[config.mk]
export PLATFORM = ihp-sg13g2
export DESIGN_NAME = l2_req_scheduler
export DESIGN_NICKNAME = d
export VERILOG_FILES = /design/src/rtl/lc3b_types.sv /design/src/rtl/sat_counter.sv /design/src/rtl/l2_req_scheduler.sv
export SDC_FILE = /design/constraint.sdc
export NUM_CORES = 1
export LEC_CHECK = 0
export ABC_AREA = 0
export BUFFER_PORTS_ARGS = -buffer_cell sg13g2_buf_2
export CAP_MARGIN = 40
export CORE_AREA = 25 25 269 272
export CTS_CLUSTER_SIZE = 4
export DETAILED_ROUTE_END_ITERATION = 12
export DIE_AREA = 0 0 294 297
export PLACE_DENSITY = 0.67
export SLEW_MARGIN = 5
export SYNTH_ARGS = -nofsm -noshare
export SYNTH_HDL_FRONTEND = slang
export SYNTH_HIERARCHICAL = 1
export SYNTH_SLANG_ARGS = --single-unit
[constraint.sdc]
create_clock -name clk -period 2.51 [get_ports clk]
set_input_delay 0.251 -clock clk [delete_from_list [all_inputs] [get_ports clk]]
set_output_delay 0.251 -clock clk [all_outputs]
set_load 0.1 [all_outputs]
[src/rtl/lc3b_types.sv]
// Shared LC-3b data types and the L2 request scheduler state encoding.
// Types only: no latency, no flow control.
package lc3b_types;
    typedef logic [15:0]  lc3b_word;
    typedef logic [127:0] lc3b_cacheline;

    typedef enum logic [1:0] {
        IDLE,
        SERVE_I,
        SERVE_D,
        RECOVER
    } sched_state_t;
endpackage

[src/rtl/sat_counter.sv]
// Saturating up-counter; count_o updates one cycle after inc_i, sticks at all-ones.
// No backpressure: every increment is accepted, excess increments past all-ones are dropped.
module sat_counter #(
    parameter int WIDTH = 16
) (
    input  logic             clk,
    input  logic             reset_n,
    input  logic             inc_i,
    output logic [WIDTH-1:0] count_o
);
    logic [WIDTH-1:0] count_q, count_d;

    always_comb begin
        count_d = count_q;
        if (inc_i && (count_q != '1)) begin
            count_d = count_q + 1'b1;
        end
    end

    always_ff @(posedge clk) begin
        if (!reset_n) begin
            count_q <= '0;
        end else begin
            count_q <= count_d;
        end
    end

    assign count_o = count_q;
endmodule

[src/rtl/l2_req_scheduler.sv]
// Arbitrates I/D L1 misses onto one L2 port; winner's command appears one cycle after grant.
// L1 strobes are held until resp; L2 completion (l2_resp_in) is the only backpressure, then one RECOVER cycle.
module l2_req_scheduler
    import lc3b_types::*;
#(
    parameter int COUNT_WIDTH = 16
) (
    input  logic                   clk,
    input  logic                   reset_n,
    input  lc3b_word               i_cache_address_in,
    input  lc3b_word               d_cache_address_in,
    input  lc3b_cacheline          i_cache_wdata_in,
    input  lc3b_cacheline          d_cache_wdata_in,
    input  logic                   i_cache_read_in,
    input  logic                   i_cache_write_in,
    input  logic                   d_cache_read_in,
    input  logic                   d_cache_write_in,
    input  lc3b_cacheline          l2_rdata_in,
    input  logic                   l2_resp_in,
    output lc3b_word               l2_address_out,
    output lc3b_cacheline          l2_wdata_out,
    output logic                   l2_read_out,
    output logic                   l2_write_out,
    output logic                   i_cache_resp_out,
    output logic                   d_cache_resp_out,
    output lc3b_cacheline          i_cache_rdata_out,
    output lc3b_cacheline          d_cache_rdata_out,
    output logic [COUNT_WIDTH-1:0] i_grant_count,
    output logic [COUNT_WIDTH-1:0] d_grant_count
);
    sched_state_t  state_q, state_d;
    logic          last_was_d_q, last_was_d_d;
    lc3b_word      addr_q, addr_d;
    lc3b_cacheline wdata_q, wdata_d;
    logic          rd_q, rd_d;
    logic          wr_q, wr_d;

    logic i_pend, d_pend, win_is_d;
    logic i_resp, d_resp;

    assign i_pend = i_cache_read_in | i_cache_write_in;
    assign d_pend = d_cache_read_in | d_cache_write_in;

    always_comb begin
        state_d      = state_q;
        last_was_d_d = last_was_d_q;
        addr_d       = addr_q;
        wdata_d      = wdata_q;
        rd_d         = rd_q;
        wr_d         = wr_q;
        win_is_d     = 1'b0;
        i_resp       = 1'b0;
        d_resp       = 1'b0;

        case (state_q)
            IDLE: begin
                if (i_pend || d_pend) begin
                    // On a tie, the side that did not win last time goes next.
                    win_is_d     = d_pend && (!i_pend || !last_was_d_q);
                    last_was_d_d = win_is_d;
                    if (win_is_d) begin
                        state_d = SERVE_D;
                        addr_d  = d_cache_address_in;
                        wdata_d = d_cache_wdata_in;
                        wr_d    = d_cache_write_in;
                        rd_d    = d_cache_read_in & ~d_cache_write_in;
                    end else begin
                        state_d = SERVE_I;
                        addr_d  = i_cache_address_in;
                        wdata_d = i_cache_wdata_in;
                        wr_d    = i_cache_write_in;
                        rd_d    = i_cache_read_in & ~i_cache_write_in;
                    end
                end
            end
            SERVE_I: begin
                i_resp = l2_resp_in;
                if (l2_resp_in) begin
                    state_d = RECOVER;
                    rd_d    = 1'b0;
                    wr_d    = 1'b0;
                end
            end
            SERVE_D: begin
                d_resp = l2_resp_in;
                if (l2_resp_in) begin
                    state_d = RECOVER;
                    rd_d    = 1'b0;
                    wr_d    = 1'b0;
                end
            end
            RECOVER: state_d = IDLE;
            default: state_d = IDLE;
        endcase
    end

    always_ff @(posedge clk) begin
        if (!reset_n) begin
            state_q      <= IDLE;
            last_was_d_q <= 1'b0;
            addr_q       <= '0;
            wdata_q      <= '0;
            rd_q         <= 1'b0;
            wr_q         <= 1'b0;
        end else begin
            state_q      <= state_d;
            last_was_d_q <= last_was_d_d;
            addr_q       <= addr_d;
            wdata_q      <= wdata_d;
            rd_q         <= rd_d;
            wr_q         <= wr_d;
        end
    end

    // A completion arriving while reset is asserted belongs to an aborted transaction.
    assign i_cache_resp_out  = i_resp & reset_n;
    assign d_cache_resp_out  = d_resp & reset_n;
    assign i_cache_rdata_out = l2_rdata_in;
    assign d_cache_rdata_out = l2_rdata_in;
    assign l2_address_out    = addr_q;
    assign l2_wdata_out      = wdata_q;
    assign l2_read_out       = rd_q;
    assign l2_write_out      = wr_q;

    sat_counter #(.WIDTH(COUNT_WIDTH)) u_i_cnt (
        .clk     (clk),
        .reset_n (reset_n),
        .inc_i   (i_cache_resp_out),
        .count_o (i_grant_count)
    );

    sat_counter #(.WIDTH(COUNT_WIDTH)) u_d_cnt (
        .clk     (clk),
        .reset_n (reset_n),
        .inc_i   (d_cache_resp_out),
        .count_o (d_grant_count)
    );
endmodule
-- Yosys cells after proc, flatten, opt, wreduce, memory -nomap -nowiden
Index checks and enable logic that the tools add are counted.
- word-level logic and storage cells: 53
- register bits: 181
- $add $sub $neg: 2
- reductions and logical operators: 13
- multiplexer cells: 15
- eq/ne operators: 7
- bitwise operators: 8
- operators with widths (kind ; count):
    2-to-1 mux 128 bit ; 1
    adder 16 x 1 -> 16 bit (second input constant) ; 2
    != test 16 bit (second input constant) ; 2
    2-to-1 mux 16 bit ; 1
    2-to-1 mux 1 bit ; 7
    2-to-1 mux 2 bit ; 3
    one-hot mux 2 bit (3 select lines) ; 1
    bitwise AND 1 bit ; 4
    equality test 2 bit (second input constant) ; 2
    one-hot mux 1 bit (2 select lines) ; 2
    AND reduction 2 bit ; 2
    logical AND 1 bit ; 3
    AND reduction 3 bit ; 1
    equality test 2 x 1 -> 1 bit (second input constant) ; 1
    logical NOT 1 bit ; 2
    logical NOT 2 bit ; 1
    logical OR 1 bit ; 2
    != test 2 x 1 -> 1 bit (second input constant) ; 1
    != test 2 bit (second input constant) ; 1
    inverter 1 bit ; 2
    bitwise OR 1 bit ; 2
    nonzero test 2 bit ; 1
    OR reduction 2 bit ; 1

-- Longest topological paths before layout
Gate-level depths: netlist of run 1.
- word-level depth: 7
- gate-level depth with buffers: 8
- mapped depth without buffers: 6

-- Modules after synthesis
Netlist of run 1, hierarchy kept.
- modules (own cells, without submodules) (module ; instances ; seq. area each (um^2) ; area each (um^2) ; cells an instance):
    l2_req_scheduler ; 1 ; 7299.3 ; 17815.6 ; 1106
    sat_counter ; 2 ; 783.8 ; 1506.0 ; 91

-- Worst setup path after synthesis of run 1
Ideal clock, no wire load.
- kind: input -> register
- from: input port reset_n
- to: register u_d_cnt.count_q[7] (netlist: u_d_cnt/count_o[7])
- stages on the path: 7
- required time: 2.388 ns
- slack: 0.505 ns
- data arrival time: 1.883 ns
- cell sequence: buf_1 > nand2b_1 > nor2_1 > and4_1 > and4_1 > and4_1 > nor3_1
- longest elaborated chain between the ends: 2
- ends and longest elaborated chain (item ; RTL line ; text):
    start: declaration ; l2_req_scheduler.sv:9 ; input logic reset_n,
    bitwise AND 1 bit ; l2_req_scheduler.sv:117 ; assign d_cache_resp_out = d_resp & reset_n;
    via d_cache_resp_out ; l2_req_scheduler.sv:25 ; output logic d_cache_resp_out,
    logical AND 1 bit ; sat_counter.sv:15 ; if (inc_i && (count_q != '1)) begin
    end signal: assignment ; sat_counter.sv:24 ; count_q <= count_d;
    end: declaration ; sat_counter.sv:11 ; logic [WIDTH-1:0] count_q, count_d;
The timed path passes the listed nets, and every way through them passes these cells.
A chain may end at the register's enable or synchronous reset.

-- Final worst setup path of run 1
- from: register state_q[0]
- to: output port d_cache_resp_out
- longest elaborated chain between the ends: 3
- ends and longest elaborated chain (item ; RTL line ; text):
    start: declaration ; l2_req_scheduler.sv:31 ; sched_state_t state_q, state_d;
    start signal: assignment ; l2_req_scheduler.sv:106 ; state_q <= state_d;
    equality test 2 bit ; l2_req_scheduler.sv:55 ; case (state_q)
    2-to-1 mux 1 bit ; l2_req_scheduler.sv:55 ;
    bitwise AND 1 bit ; l2_req_scheduler.sv:117 ;
    end: declaration ; l2_req_scheduler.sv:25 ;
No other way between the ends.

==> results of run 1 <==
-- power groups by stage --
stage | combinational (mW) | sequential [mW] | clock (mW)
after floorplan | 2.26 | 6.24 | 0
after global placement | 3.54 | 4.72 | 0
after detailed placement | 3.57 | 4.74 | 0
after CTS | 3.58 | 4.70 | 3.00
after global routing | 3.77 | 4.73 | 3.13
final | 3.57 | 4.70 | 2.92
-- through the flow --
step                instances  cell area [µm²]  setup slack, ns  util [%]  hold WS (ns)
finish                   1796            25340           0.9456     43.04       0.04841
global route             1796            25340           0.7300     43.04       0.01465
CTS                      1796            25340           0.8450     43.04       0.01929
detailed placement       1736            23770           0.7666     40.38        0.2852
global placement         1736            23770           0.8021     40.38        0.2812
floorplan                1466            22120           0.5051         -        0.3523
-- cell usage in the layout, fill, tap and decap left out, drive strengths merged --
| master | n |
|---|---|
| dfrbpq | 181 |
| xor2 | 1 |
| and3 | 9 |
| nand2b | 5 |
| a21oi | 316 |
| a22oi | 1 |
| a221oi | 3 |
| nor2b | 4 |
| nand3 | 12 |
| and4 | 8 |
| and2 | 15 |
| inv | 23 |
| o21ai | 168 |
| or3 | 1 |
| nor2 | 13 |
| mux2 | 2 |
| nor3 | 9 |
| a21o | 1 |
| buf | 661 |
| nand3b | 2 |
| or2 | 2 |
| nand2 | 159 |
| tiehi | 181 |
| nor4 | 3 |
| nand4 | 16 |
-- state kept, by name, indices dropped and copies added, names as in the netlist --
name             cells
u_d_cnt/count_o     16
last_was_d_q         1
l2_write_out         1
l2_wdata_out       128
l2_read_out          1
l2_address_out      16
state_q              2
u_i_cnt/count_o     16
-- critical path, cell delays in order, from the launching register on --
cell,delay (ns)
dfrbpq_1,0.23
nand2b_1,0.15
nor2_1,0.26
buf_2,0.30
-- cells by family (layout without fill, tap and decap cells) --
kind of cell              after synthesis  in the layout
AOI/OAI and AO/OA                     489            489
and+or+nand+nor                       258            258
DFF                                   181            181
muxes                                   2              2
buffers and inverters                 354            684
xor gates and xnor gates                1              1
other                                   3            181
-- cell type report --
class                   count  area [µm²]  area share (%)
flip-flops and latches    181        8867           34.99
multi-input cells         750        8196           32.35
repair buffers            612        5333           21.05
clock buffers              49        1504           5.936
tie cells                 181        1314           5.184
inverters                  12       65.32          0.2578
clock inverters            11       59.88          0.2363
-- per-layer routing --
| metal | part of all wire, % | GRT usage [%] | routed length (µm) | up-vias |
|---|---|---|---|---|
| Metal3 | 46 | 14.78 | 28150 | 279 |
| Metal4 | 3.6 | 0.8963 | 2205 | 8 |
| Metal1 | - | - | - | 5123 |
| Metal2 | 51 | 20.72 | 31180 | 4830 |
| Metal5 | 0.045 | 0 | 28 | - |
-- final timing paths --
path | to | slack, ns | from
setup reg to reg | u_i_cnt/count_o[14] | 0.98 | state_q[0]
hold / removal | l2_wdata_out[16] | 0.05 | i_cache_wdata_in[16]
setup / recovery | d_cache_resp_out | 0.95 | state_q[0]
hold reg to reg | l2_read_out | 0.29 | l2_read_out
==> impl_metrics.py, run 1 <==
metrics = {
    "status": {
        "outcome": "finished with violations",
        "violations": "max-fanout violations",
    },
    "sta": {
        "fin_worst_skew_ns": 0.005389,
        "drv_slew": 0,
        "rsz0062_at_grt": "no",
        "finalCriticalPeriod_ns": 1.564,
        "tightest_slew_ns": 0.4032,
        "hold_viol_final": 0,
        "maxSlewHeadroom_pct": 83.92,
        "finalCritPeriodShare_pct": 62.33,
        "drv_fanout": 1,
        "setup_tns_ns": 0,
        "setup_viol": 0,
        "fmax_mhz": 639.2,
    },
    "pwr": {
        "ir_drop_mv": 14.46,
        "swShare_pct": 35.37,
        "power_density_nw_per_um2": 441.6,
        "p_switching_mw": 3.957,
        "combinationalPowerShare_pct": 31.9,
        "p_clk_share_pct": 26.1,
        "seqPwrFrac_pct": 42.0,
        "finalPower_mw": 11.19,
        "p_leak_nw": 2250,
        "internal_power_mw": 7.229,
    },
    "routing": {
        "wire_per_inst_um": 34.28,
        "wirelength_um": 61560,
        "viasPerCell": 5.702,
        "detail_route.drc_violations": 0,
        "final_antenna_net_count": 0,
        "dr_total_vias": 10240,
        "drt_iter0_markers": 599,
        "drt_pass1_iterations": 4,
    },
    "grt": {
        "grt-ovfl-total": 0,
        "antenna_found_initial": 0,
        "grtUsageTotal_pct": 8.953,
        "grt_pass1_vias": 10950,
        "grt_max_degree": 17,
        "grt_pass1_wl_um": 87040,
    },
    "logic_synthesis": {
        "synthCells": 1288,
        "yosysMostFrequentCell": "a21oi_2",
        "synth_xor_area_share_pct": 0.06969,
        "synth-main-ff-cell": "dfrbpq_1",
        "synth.mux.area_fraction_pct": 0.1742,
        "synth.area.top_cells": "dfrbpq_1 43%, a21oi_2 19%, buf_1 9.5%, o21ai_1 7.3%, nand2_1 5.5%",
        "syn_area_per_cell_um2": 16.17,
        "synthTopCellsByCount": "275 x a21oi_2, 273 x buf_1, 181 x dfrbpq_1",
        "yosysSeqAreaShare_pct": 42.57,
        "yosys.area_share.simple_pct": 10.51,
        "yosysWarnings": 5,
        "synthesis.area_um2": 20830,
        "yosysUniqueCellTypes": 35,
        "synth_seq_cells": 181,
        "synth_compound_area_share_pct": 28.59,
        "synth_top_area_share_pct": 42.57,
        "synth_top_cell_by_area": "dfrbpq_1",
        "synth_comb_area_leader": "compound AO/OA/AOI/OAI gates",
    },
    "clocking": {
        "clk_pin_slew_ns": 0.03,
        "htree_levels": 5,
        "numCtsBuffers": 49,
        "clock_path_buffers": 3,
        "holdBufCountCts": 0,
        "cts_tree": "done",
        "clkLatencyLatePin_ns": 0.38,
        "cts.sink_count": 181,
        "root_buffer": "buf_8",
        "cts_resized": 0,
        "cts.repair_timing.setup_buffer_count": 0,
    },
    "finish": {
        "syn2layout_area_growth_pct": 21.66,
        "n_fill_cell": 3643,
        "drive_gt1_share_pct": 45.32,
        "nNetsFinal": 2210,
        "diodes": 0,
    },
    "floorplan": {
        "die_area_um2": 87320,
        "die_h_um": 297,
        "die_x_um": 294,
        "initial_core_util_pct": 35.38,
        "rows": 64,
        "ios": 859,
        "core_um2": 58870,
        "taps": 0,
    },
    "worst_hold_path": {
        "min_path_type": "primary input to register",
        "hold_depth": 3,
    },
    "setup_path": {
        "worstSetupEndpointType": "output pin",
        "worstSetupStartpointType": "register",
        "ff2ff_path_depth": 6,
        "cp_data_arrival_time_ns": 1.31,
        "worstSetupPathType": "register to output pin",
        "critPathMaxFanout": 6,
        "critical_path_required_ns": 2.26,
    },
    "place": {
        "port-buffer-count": 474,
        "globalplace.congestion": 0.6093,
        "dp_hpwl_um": 51280,
    },
    "flow_run": {
        "drv_cap": 0,
    },
}
Power figures use the tool's default switching activity.
==> run 2: changes to the inputs <==
--- a/config.mk
+++ b/config.mk
@@ -5,14 +5,13 @@
 export SDC_FILE = /design/constraint.sdc
 export NUM_CORES = 1
 export LEC_CHECK = 0
-export ABC_AREA = 0
+export ABC_AREA = 1
 export BUFFER_PORTS_ARGS = -buffer_cell sg13g2_buf_2
 export CAP_MARGIN = 40
-export CORE_AREA = 25 25 269 272
+export CORE_AREA = 25 25 272 275
 export CTS_CLUSTER_SIZE = 4
 export DETAILED_ROUTE_END_ITERATION = 12
-export DIE_AREA = 0 0 294 297
-export PLACE_DENSITY = 0.67
+export DIE_AREA = 0 0 297 300
 export SLEW_MARGIN = 5
 export SYNTH_ARGS = -nofsm -noshare
 export SYNTH_HDL_FRONTEND = slang
==> constraint.sdc (replaced) <==
create_clock -name clk -period 1.6 [get_ports clk]
set_input_delay 0.16 -clock clk [delete_from_list [all_inputs] [get_ports clk]]
set_output_delay 0.16 -clock clk [all_outputs]
set_load 0.1 [all_outputs]
==> impl_metrics.py, run 2 <==
metrics = {
    "status": {
        "outcome": "finished with violations",
        "violations": "max-fanout violations, negative setup slack",
    },
    "sta": {
        "finalCritPeriodShare_pct": 100.5,
        "tightest_slew_ns": 0.2652,
        "maxSlewHeadroom_pct": 89.43,
        "drv_fanout": 1,
        "setup_tns_ns": -0.02034,
        "setup_viol": 4,
        "fmax_mhz": 621.7,
        "fin_worst_skew_ns": 0.005560,
        "drv_slew": 0,
        "rsz0062_at_grt": "yes",
        "finalCriticalPeriod_ns": 1.609,
        "hold_viol_final": 0,
        "finalWorstSetupSlack_ns": -0.008541,
    },
    "logic_synthesis": {
        "synth.area.top_cells": "dfrbpq_1 45%, nand2b_1 11%, buf_1 11%, a21oi_1 9.4%, nand2_1 7.6%",
        "synth_top_cell_by_area": "dfrbpq_1",
        "yosysMostFrequentCell": "buf_1",
        "syn_area_per_cell_um2": 13.45,
        "synthCells": 1468,
        "synth-main-ff-cell": "dfrbpq_1",
        "synthesis.area_um2": 19740,
        "synth_top_area_share_pct": 44.92,
        "synthTopCellsByCount": "291 x buf_1, 236 x nand2b_1, 207 x nand2_1",
        "synth_seq_cells": 181,
        "yosysSeqAreaShare_pct": 44.92,
        "yosysUniqueCellTypes": 22,
        "yosysWarnings": 5,
    },
    "place": {
        "dp_hpwl_um": 53050,
        "port-buffer-count": 474,
        "pre_cts_ws_ns": 0.04648,
        "numPlacedInstances": 1934,
        "globalplace.congestion": 0.6183,
    },
    "grt": {
        "grtUsageTotal_pct": 9.016,
        "grt_util_metal2_pct": 20.29,
        "grt_util_metal3_pct": 16.07,
        "globalRoute.busiestLayer": "Metal2",
        "grt-ovfl-total": 0,
        "antenna_found_initial": 0,
        "grt_pass1_wl_um": 88960,
        "use_metal4_pct": 0.07245,
        "grt_max_degree": 17,
        "grt_pass1_vias": 11450,
    },
    "finish": {
        "largest_reg_flops": 128,
        "n_fill_cell": 3674,
        "layout_common_cells": "498 x buf_2, 236 x nand2b_1, 204 x nand2_1",
        "diodes": 0,
        "final_cells": 2074,
        "multi_input_area_um2": 7876,
        "drive_gt1_share_pct": 29.51,
        "nNetsFinal": 2487,
        "final_common_cell": "buf_2",
        "syn2layout_area_growth_pct": 36.05,
        "register_area_um2": 8892,
    },
    "clocking": {
        "htree_levels": 5,
        "numCtsBuffers": 49,
        "root_buffer": "buf_8",
        "cts.sink_count": 181,
        "cts_tree": "done",
        "clock_path_buffers": 3,
        "clkLatencyLatePin_ns": 0.38,
        "clk_pin_slew_ns": 0.03,
    },
    "routing": {
        "viasPerCell": 5.265,
        "dr_wl_metal4_um": 858,
        "dr_total_vias": 10920,
        "detail_route.drc_violations": 0,
        "wl_metal2_um": 31600,
        "final_antenna_net_count": 0,
        "drt_iter0_markers": 546,
        "wire_per_inst_um": 30.82,
        "wl_metal3_um": 31420,
        "drt_pass1_iterations": 4,
        "wirelength_um": 63920,
    },
    "pwr": {
        "seqPwrFrac_pct": 36.8,
        "p_switching_mw": 9.457,
        "p_clk_share_pct": 19.4,
        "ir_drop_mv": 16.15,
        "power_density_nw_per_um2": 855.7,
        "p_leak_nw": 2281,
        "swShare_pct": 41.15,
        "finalPower_mw": 22.98,
        "internal_power_mw": 13.52,
        "combinationalPowerShare_pct": 43.9,
    },
    "setup_path": {
        "cp_data_arrival_time_ns": 1.86,
        "max_stage_delay_ns": 0.20,
        "worstSetupPathType": "register to register",
        "worst-path-buf-inv": 1,
        "path_cells": "nand2_2 > nor3_2 > nand4_1 > nor3_2 > nand3_1 > nor3_2 > nand3_1 > nand2_2 > buf_8 > nand2_1 > a21oi_1",
        "timing.critical_path.mode_cell": "nor3_2",
        "slowest_stage": "dfrbpq_2",
        "path_delay_family": "simple AND/OR/NAND/NOR gates",
        "critPathMaxFanout": 4,
        "worstSetupStartpointType": "register",
        "critical_path_required_ns": 1.85,
        "worstSetupEndpointType": "register",
    },
    "floorplan": {
        "die_area_um2": 89100,
        "ios": 859,
        "taps": 0,
        "rows": 65,
        "initial_core_util_pct": 32.63,
        "die_x_um": 297,
        "die_h_um": 300,
        "core_um2": 60500,
    },
    "flow_run": {
        "drv_cap": 0,
    },
    "worst_hold_path": {
        "min_path_type": "primary input to register",
    },
}
==> run 2: worst paths after layout <==
| path | to | start | slack, ns | cells past startpoint |
|---|---|---|---|---|
| max | u_i_cnt/count_o[11] | u_i_cnt/count_o[0] | -0.009 | 11 |
| min | l2_wdata_out[111] | i_cache_wdata_in[111] | 0.03 | 3 |
| max reg2reg | u_i_cnt/count_o[11] | u_i_cnt/count_o[0] | -0.009 | 11 |
| min reg2reg | l2_wdata_out[79] | l2_wdata_out[79] | 0.30 | 2 |
==> run 2: cell families after synthesis <==
family	Yosys count	share of synthesized area [%]
XOR/XNOR	9	0.6618
flip-flops	181	44.92
other	3	0.1103
AND/OR/NAND/NOR	652	28.10
buffers and inverters	389	15.46
AO/OA/AOI/OAI	234	10.75
==> run 2: routing by layer <==
layer | up-vias | part of all wire [%]
Metal5 | - | 0.072
Metal3 | 160 | 49
Metal1 | 5654 | -
Metal4 | 2 | 1.3
Metal2 | 5103 | 49
==> run 2: power by group through the flow <==
stage	registers, mW	logic (mW)	clock network [mW]
after detailed placement	8.50	10.0	0
after floorplan	12.9	4.03	0
after CTS	8.45	10.1	4.55
after global routing	8.55	10.7	4.76
after global placement	8.46	9.95	0
final	8.45	10.1	4.45
==> run 2: per-stage QoR <==
| step | utilization, % | instance area, µm² | hold WS [ns] |
|---|---|---|---|
| final | 44.39 | 26860 | 0.03041 |
| after global routing | 44.39 | 26860 | 0.007022 |
| after CTS | 43.91 | 26570 | 0.001111 |
| after detailed placement | 39.83 | 24100 | 0.2949 |
| after global placement | 39.82 | 24090 | 0.2923 |
| after floorplan | - | 21100 | 0.2705 |
==> run 2: what timing repair did <==
| item | in CTS | in global routing |
|---|---|---|
| setup buffers | 0 | 23 |
| endpoints found under the setup margin | 0 | 29 |
| hold buffers | 55 | 1 |
| gates resized for setup | 0 | 18 |
| hold endpoints to repair | 29 | 1 |
==> run 2: cell type report <==
cell class | count | share of cell area [%]
clock buffer | 50 | 5.628
clock inverter | 11 | 0.2229
inverter | 42 | 0.8850
multi-input combinational | 895 | 29.33
sequential | 181 | 33.11
tie | 181 | 4.891
timing repair buffer | 714 | 25.94
==> run 2: worst reg2reg max path, stage delays in order (launching register included) <==
cell      delay (ns)
dfrbpq_2        0.20
nand2_2         0.08
nor3_2          0.11
nand4_1         0.16
nor3_2          0.13
nand3_1         0.14
nor3_2          0.14
nand3_1         0.20
nand2_2         0.11
buf_8           0.10
nand2_1         0.05
a21oi_1         0.06
==> run 3: changes to the inputs <==
--- a/config.mk
+++ b/config.mk
@@ -5,13 +5,12 @@
 export SDC_FILE = /design/constraint.sdc
 export NUM_CORES = 1
 export LEC_CHECK = 0
-export ABC_AREA = 1
-export BUFFER_PORTS_ARGS = -buffer_cell sg13g2_buf_2
 export CAP_MARGIN = 40
-export CORE_AREA = 25 25 272 275
+export CORE_AREA = 25 25 269 272
 export CTS_CLUSTER_SIZE = 4
 export DETAILED_ROUTE_END_ITERATION = 12
-export DIE_AREA = 0 0 297 300
+export DIE_AREA = 0 0 294 297
+export DONT_BUFFER_PORTS = 1
 export SLEW_MARGIN = 5
 export SYNTH_ARGS = -nofsm -noshare
 export SYNTH_HDL_FRONTEND = slang
==> impl_metrics.py, run 3 (same netlist as run 1, synthesis figures left out) <==
metrics = {
    "status": {
        "outcome": "finished with violations",
        "violations": "negative hold slack, max-fanout violations",
    },
    "pwr": {
        "combinationalPowerShare_pct": 33.6,
        "internal_power_mw": 11.63,
        "p_switching_mw": 6.292,
        "p_clk_share_pct": 25.2,
        "swShare_pct": 35.11,
        "seqPwrFrac_pct": 41.2,
        "ir_drop_mv": 9.256,
        "finalPower_mw": 17.92,
        "p_leak_nw": 2226,
        "power_density_nw_per_um2": 653.3,
    },
    "setup_path": {
        "ff2ff_path_depth": 6,
        "critical_path_required_ns": 1.86,
        "critPathMaxFanout": 8,
        "r2r_slack_ns": 0.08,
        "worstSetupEndpointType": "register",
        "cp_data_arrival_time_ns": 1.78,
        "worstSetupStartpointType": "register",
        "reg2reg_to": "l2_address_out[1]",
        "worstSetupPathType": "register to register",
        "r2r-start": "state_q[0]",
    },
    "worst_hold_path": {
        "min_path_type": "primary input to register",
        "hold-path-endpoint": "l2_wdata_out[98]",
        "hp-start": "reset_n",
        "hold_depth": 2,
    },
    "finish": {
        "syn2layout_area_growth_pct": 31.73,
        "final_cells": 1790,
        "largest_reg_flops": 128,
        "diodes": 0,
        "drive_gt1_share_pct": 21.96,
        "layout_common_cells": "297 x dlygate4sd3_1, 275 x a21oi_2, 252 x buf_1",
        "nNetsFinal": 2204,
        "final_util_pct": 46.60,
        "n_fill_cell": 3254,
        "final_common_cell": "dlygate4sd3_1",
    },
    "place": {
        "port-buffer-count": 0,
        "globalplace.congestion": 0.6248,
        "dp_hpwl_um": 47460,
        "numPlacedInstances": 1426,
    },
    "floorplan": {
        "core_um2": 58870,
        "initial_core_util_pct": 35.38,
        "die_h_um": 297,
        "ios": 859,
        "die_x_um": 294,
        "rows": 64,
        "taps": 0,
        "die_area_um2": 87320,
    },
    "grt": {
        "grt_pass1_wl_um": 95890,
        "grtUsageTotal_pct": 10.02,
        "grt-ovfl-total": 0,
        "grt_max_degree": 152,
        "antenna_found_initial": 0,
        "grt_pass1_vias": 11380,
    },
    "sta": {
        "setup_viol": 0,
        "drv_slew": 0,
        "hold_viol_final": 74,
        "fmax_mhz": 659.2,
        "finalCriticalPeriod_ns": 1.517,
        "fin_worst_skew_ns": 0.005314,
        "drv_fanout": 1,
        "timing.hold.ws_ns": -0.05591,
        "maxSlewHeadroom_pct": 78.89,
        "finalCritPeriodShare_pct": 94.81,
        "setup_tns_ns": 0,
        "rsz0062_at_grt": "yes",
        "tightest_slew_ns": 0.5293,
    },
    "clocking": {
        "clk_pin_slew_ns": 0.03,
        "clkLatencyLatePin_ns": 0.39,
        "clock_path_buffers": 3,
        "cts_tree": "done",
        "htree_levels": 5,
        "cts.sink_count": 181,
        "numCtsBuffers": 49,
        "root_buffer": "buf_8",
    },
    "routing": {
        "drt_pass1_iterations": 4,
        "drt_iter0_markers": 1158,
        "detail_route.drc_violations": 0,
        "final_antenna_net_count": 0,
        "wire_per_inst_um": 38.37,
        "wirelength_um": 68680,
        "dr_total_vias": 11290,
        "viasPerCell": 6.307,
    },
    "flow_run": {
        "drv_cap": 0,
    },
}
[run 3: cell types whose count changed in the layout (fill, tap and decap cells not counted), sizes merged, moves of 13 or more]
cell,before,now
inv,53,23
dlygate4sd3,56,297
o21ai,30,168
nand4,3,16
buf,708,358
a21oi,204,316
nor2,32,13
nand3,144,12
and2,0,15
nand2b,236,5
nand2,212,159
[run 3: worst max-delay path by stage]
stage	startpoint	cells after the start	slack, ns	to
finish	state_q[0]	6	0.08	l2_address_out[1]
detailed placement	i_cache_write_in	8	-0.17	l2_wdata_out[118]
global route	last_was_d_q	8	-0.003	l2_wdata_out[38]
CTS	state_q[1]	7	0.02	l2_wdata_out[37]
floorplan	state_q[0]	6	0.05	u_d_cnt/count_o[7]
global placement	state_q[0]	6	0.25	u_i_cnt/count_o[7]
[run 3: worst max-delay path, stage by stage (launching register included)]
cell,delay [ns]
dfrbpq_2,0.21
or3_1,0.22
buf_8,0.13
buf_1,0.21
a21oi_2,0.13
a21oi_2,0.09
dlygate4sd3_1,0.41
[run 3: metal layers]
layer	global-route usage (%)	up-vias	wire length [µm]
Metal5	0.05969	-	188
Metal4	1.973	20	6051
Metal3	14.95	751	28790
Metal2	24.14	5395	33640
Metal1	-	5124	-
[run 3: power groups by stage]
| stage | Clock [mW] | Sequential (mW) | Combinational (mW) |
|---|---|---|---|
| floorplan | 0 | 9.79 | 3.55 |
| global placement | 0 | 7.37 | 5.23 |
| detailed placement | 0 | 7.40 | 5.26 |
| CTS | 4.59 | 7.35 | 5.87 |
| global route | 4.78 | 7.42 | 6.33 |
| finish | 4.52 | 7.38 | 6.03 |
[run 3: cell type report]
class | instances | area, µm² | share of cell area [%]
Inverter | 12 | 65.32 | 0.2381
Tie cell | 181 | 1314 | 4.788
Clock inverter | 11 | 59.88 | 0.2182
Timing Repair Buffer | 606 | 7421 | 27.05
Clock buffer | 49 | 1504 | 5.482
Sequential cell | 181 | 8872 | 32.34
Multi-Input combinational cell | 750 | 8199 | 29.89
[run 3: metrics by stage]
step	hold slack [ns]	setup slack, ns	instance area (µm²)
3_5_place_dp	0.2706	-0.1728	20880
6_report	-0.05591	0.08308	27440
5_1_grt	0.003432	-0.003197	27440
2_1_floorplan	0.2613	0.04803	22120
4_1_cts	0.003129	0.01524	27310
3_3_place_gp	0.2695	0.2498	20840
[run 3: what timing repair did]
action                                  CTS  global route
hold buffers                            296             1
hold endpoints to repair                157             1
pin swaps                                 1             3
setup buffers                             3             2
endpoints found under the setup margin    8            44
resized for setup                         1            20
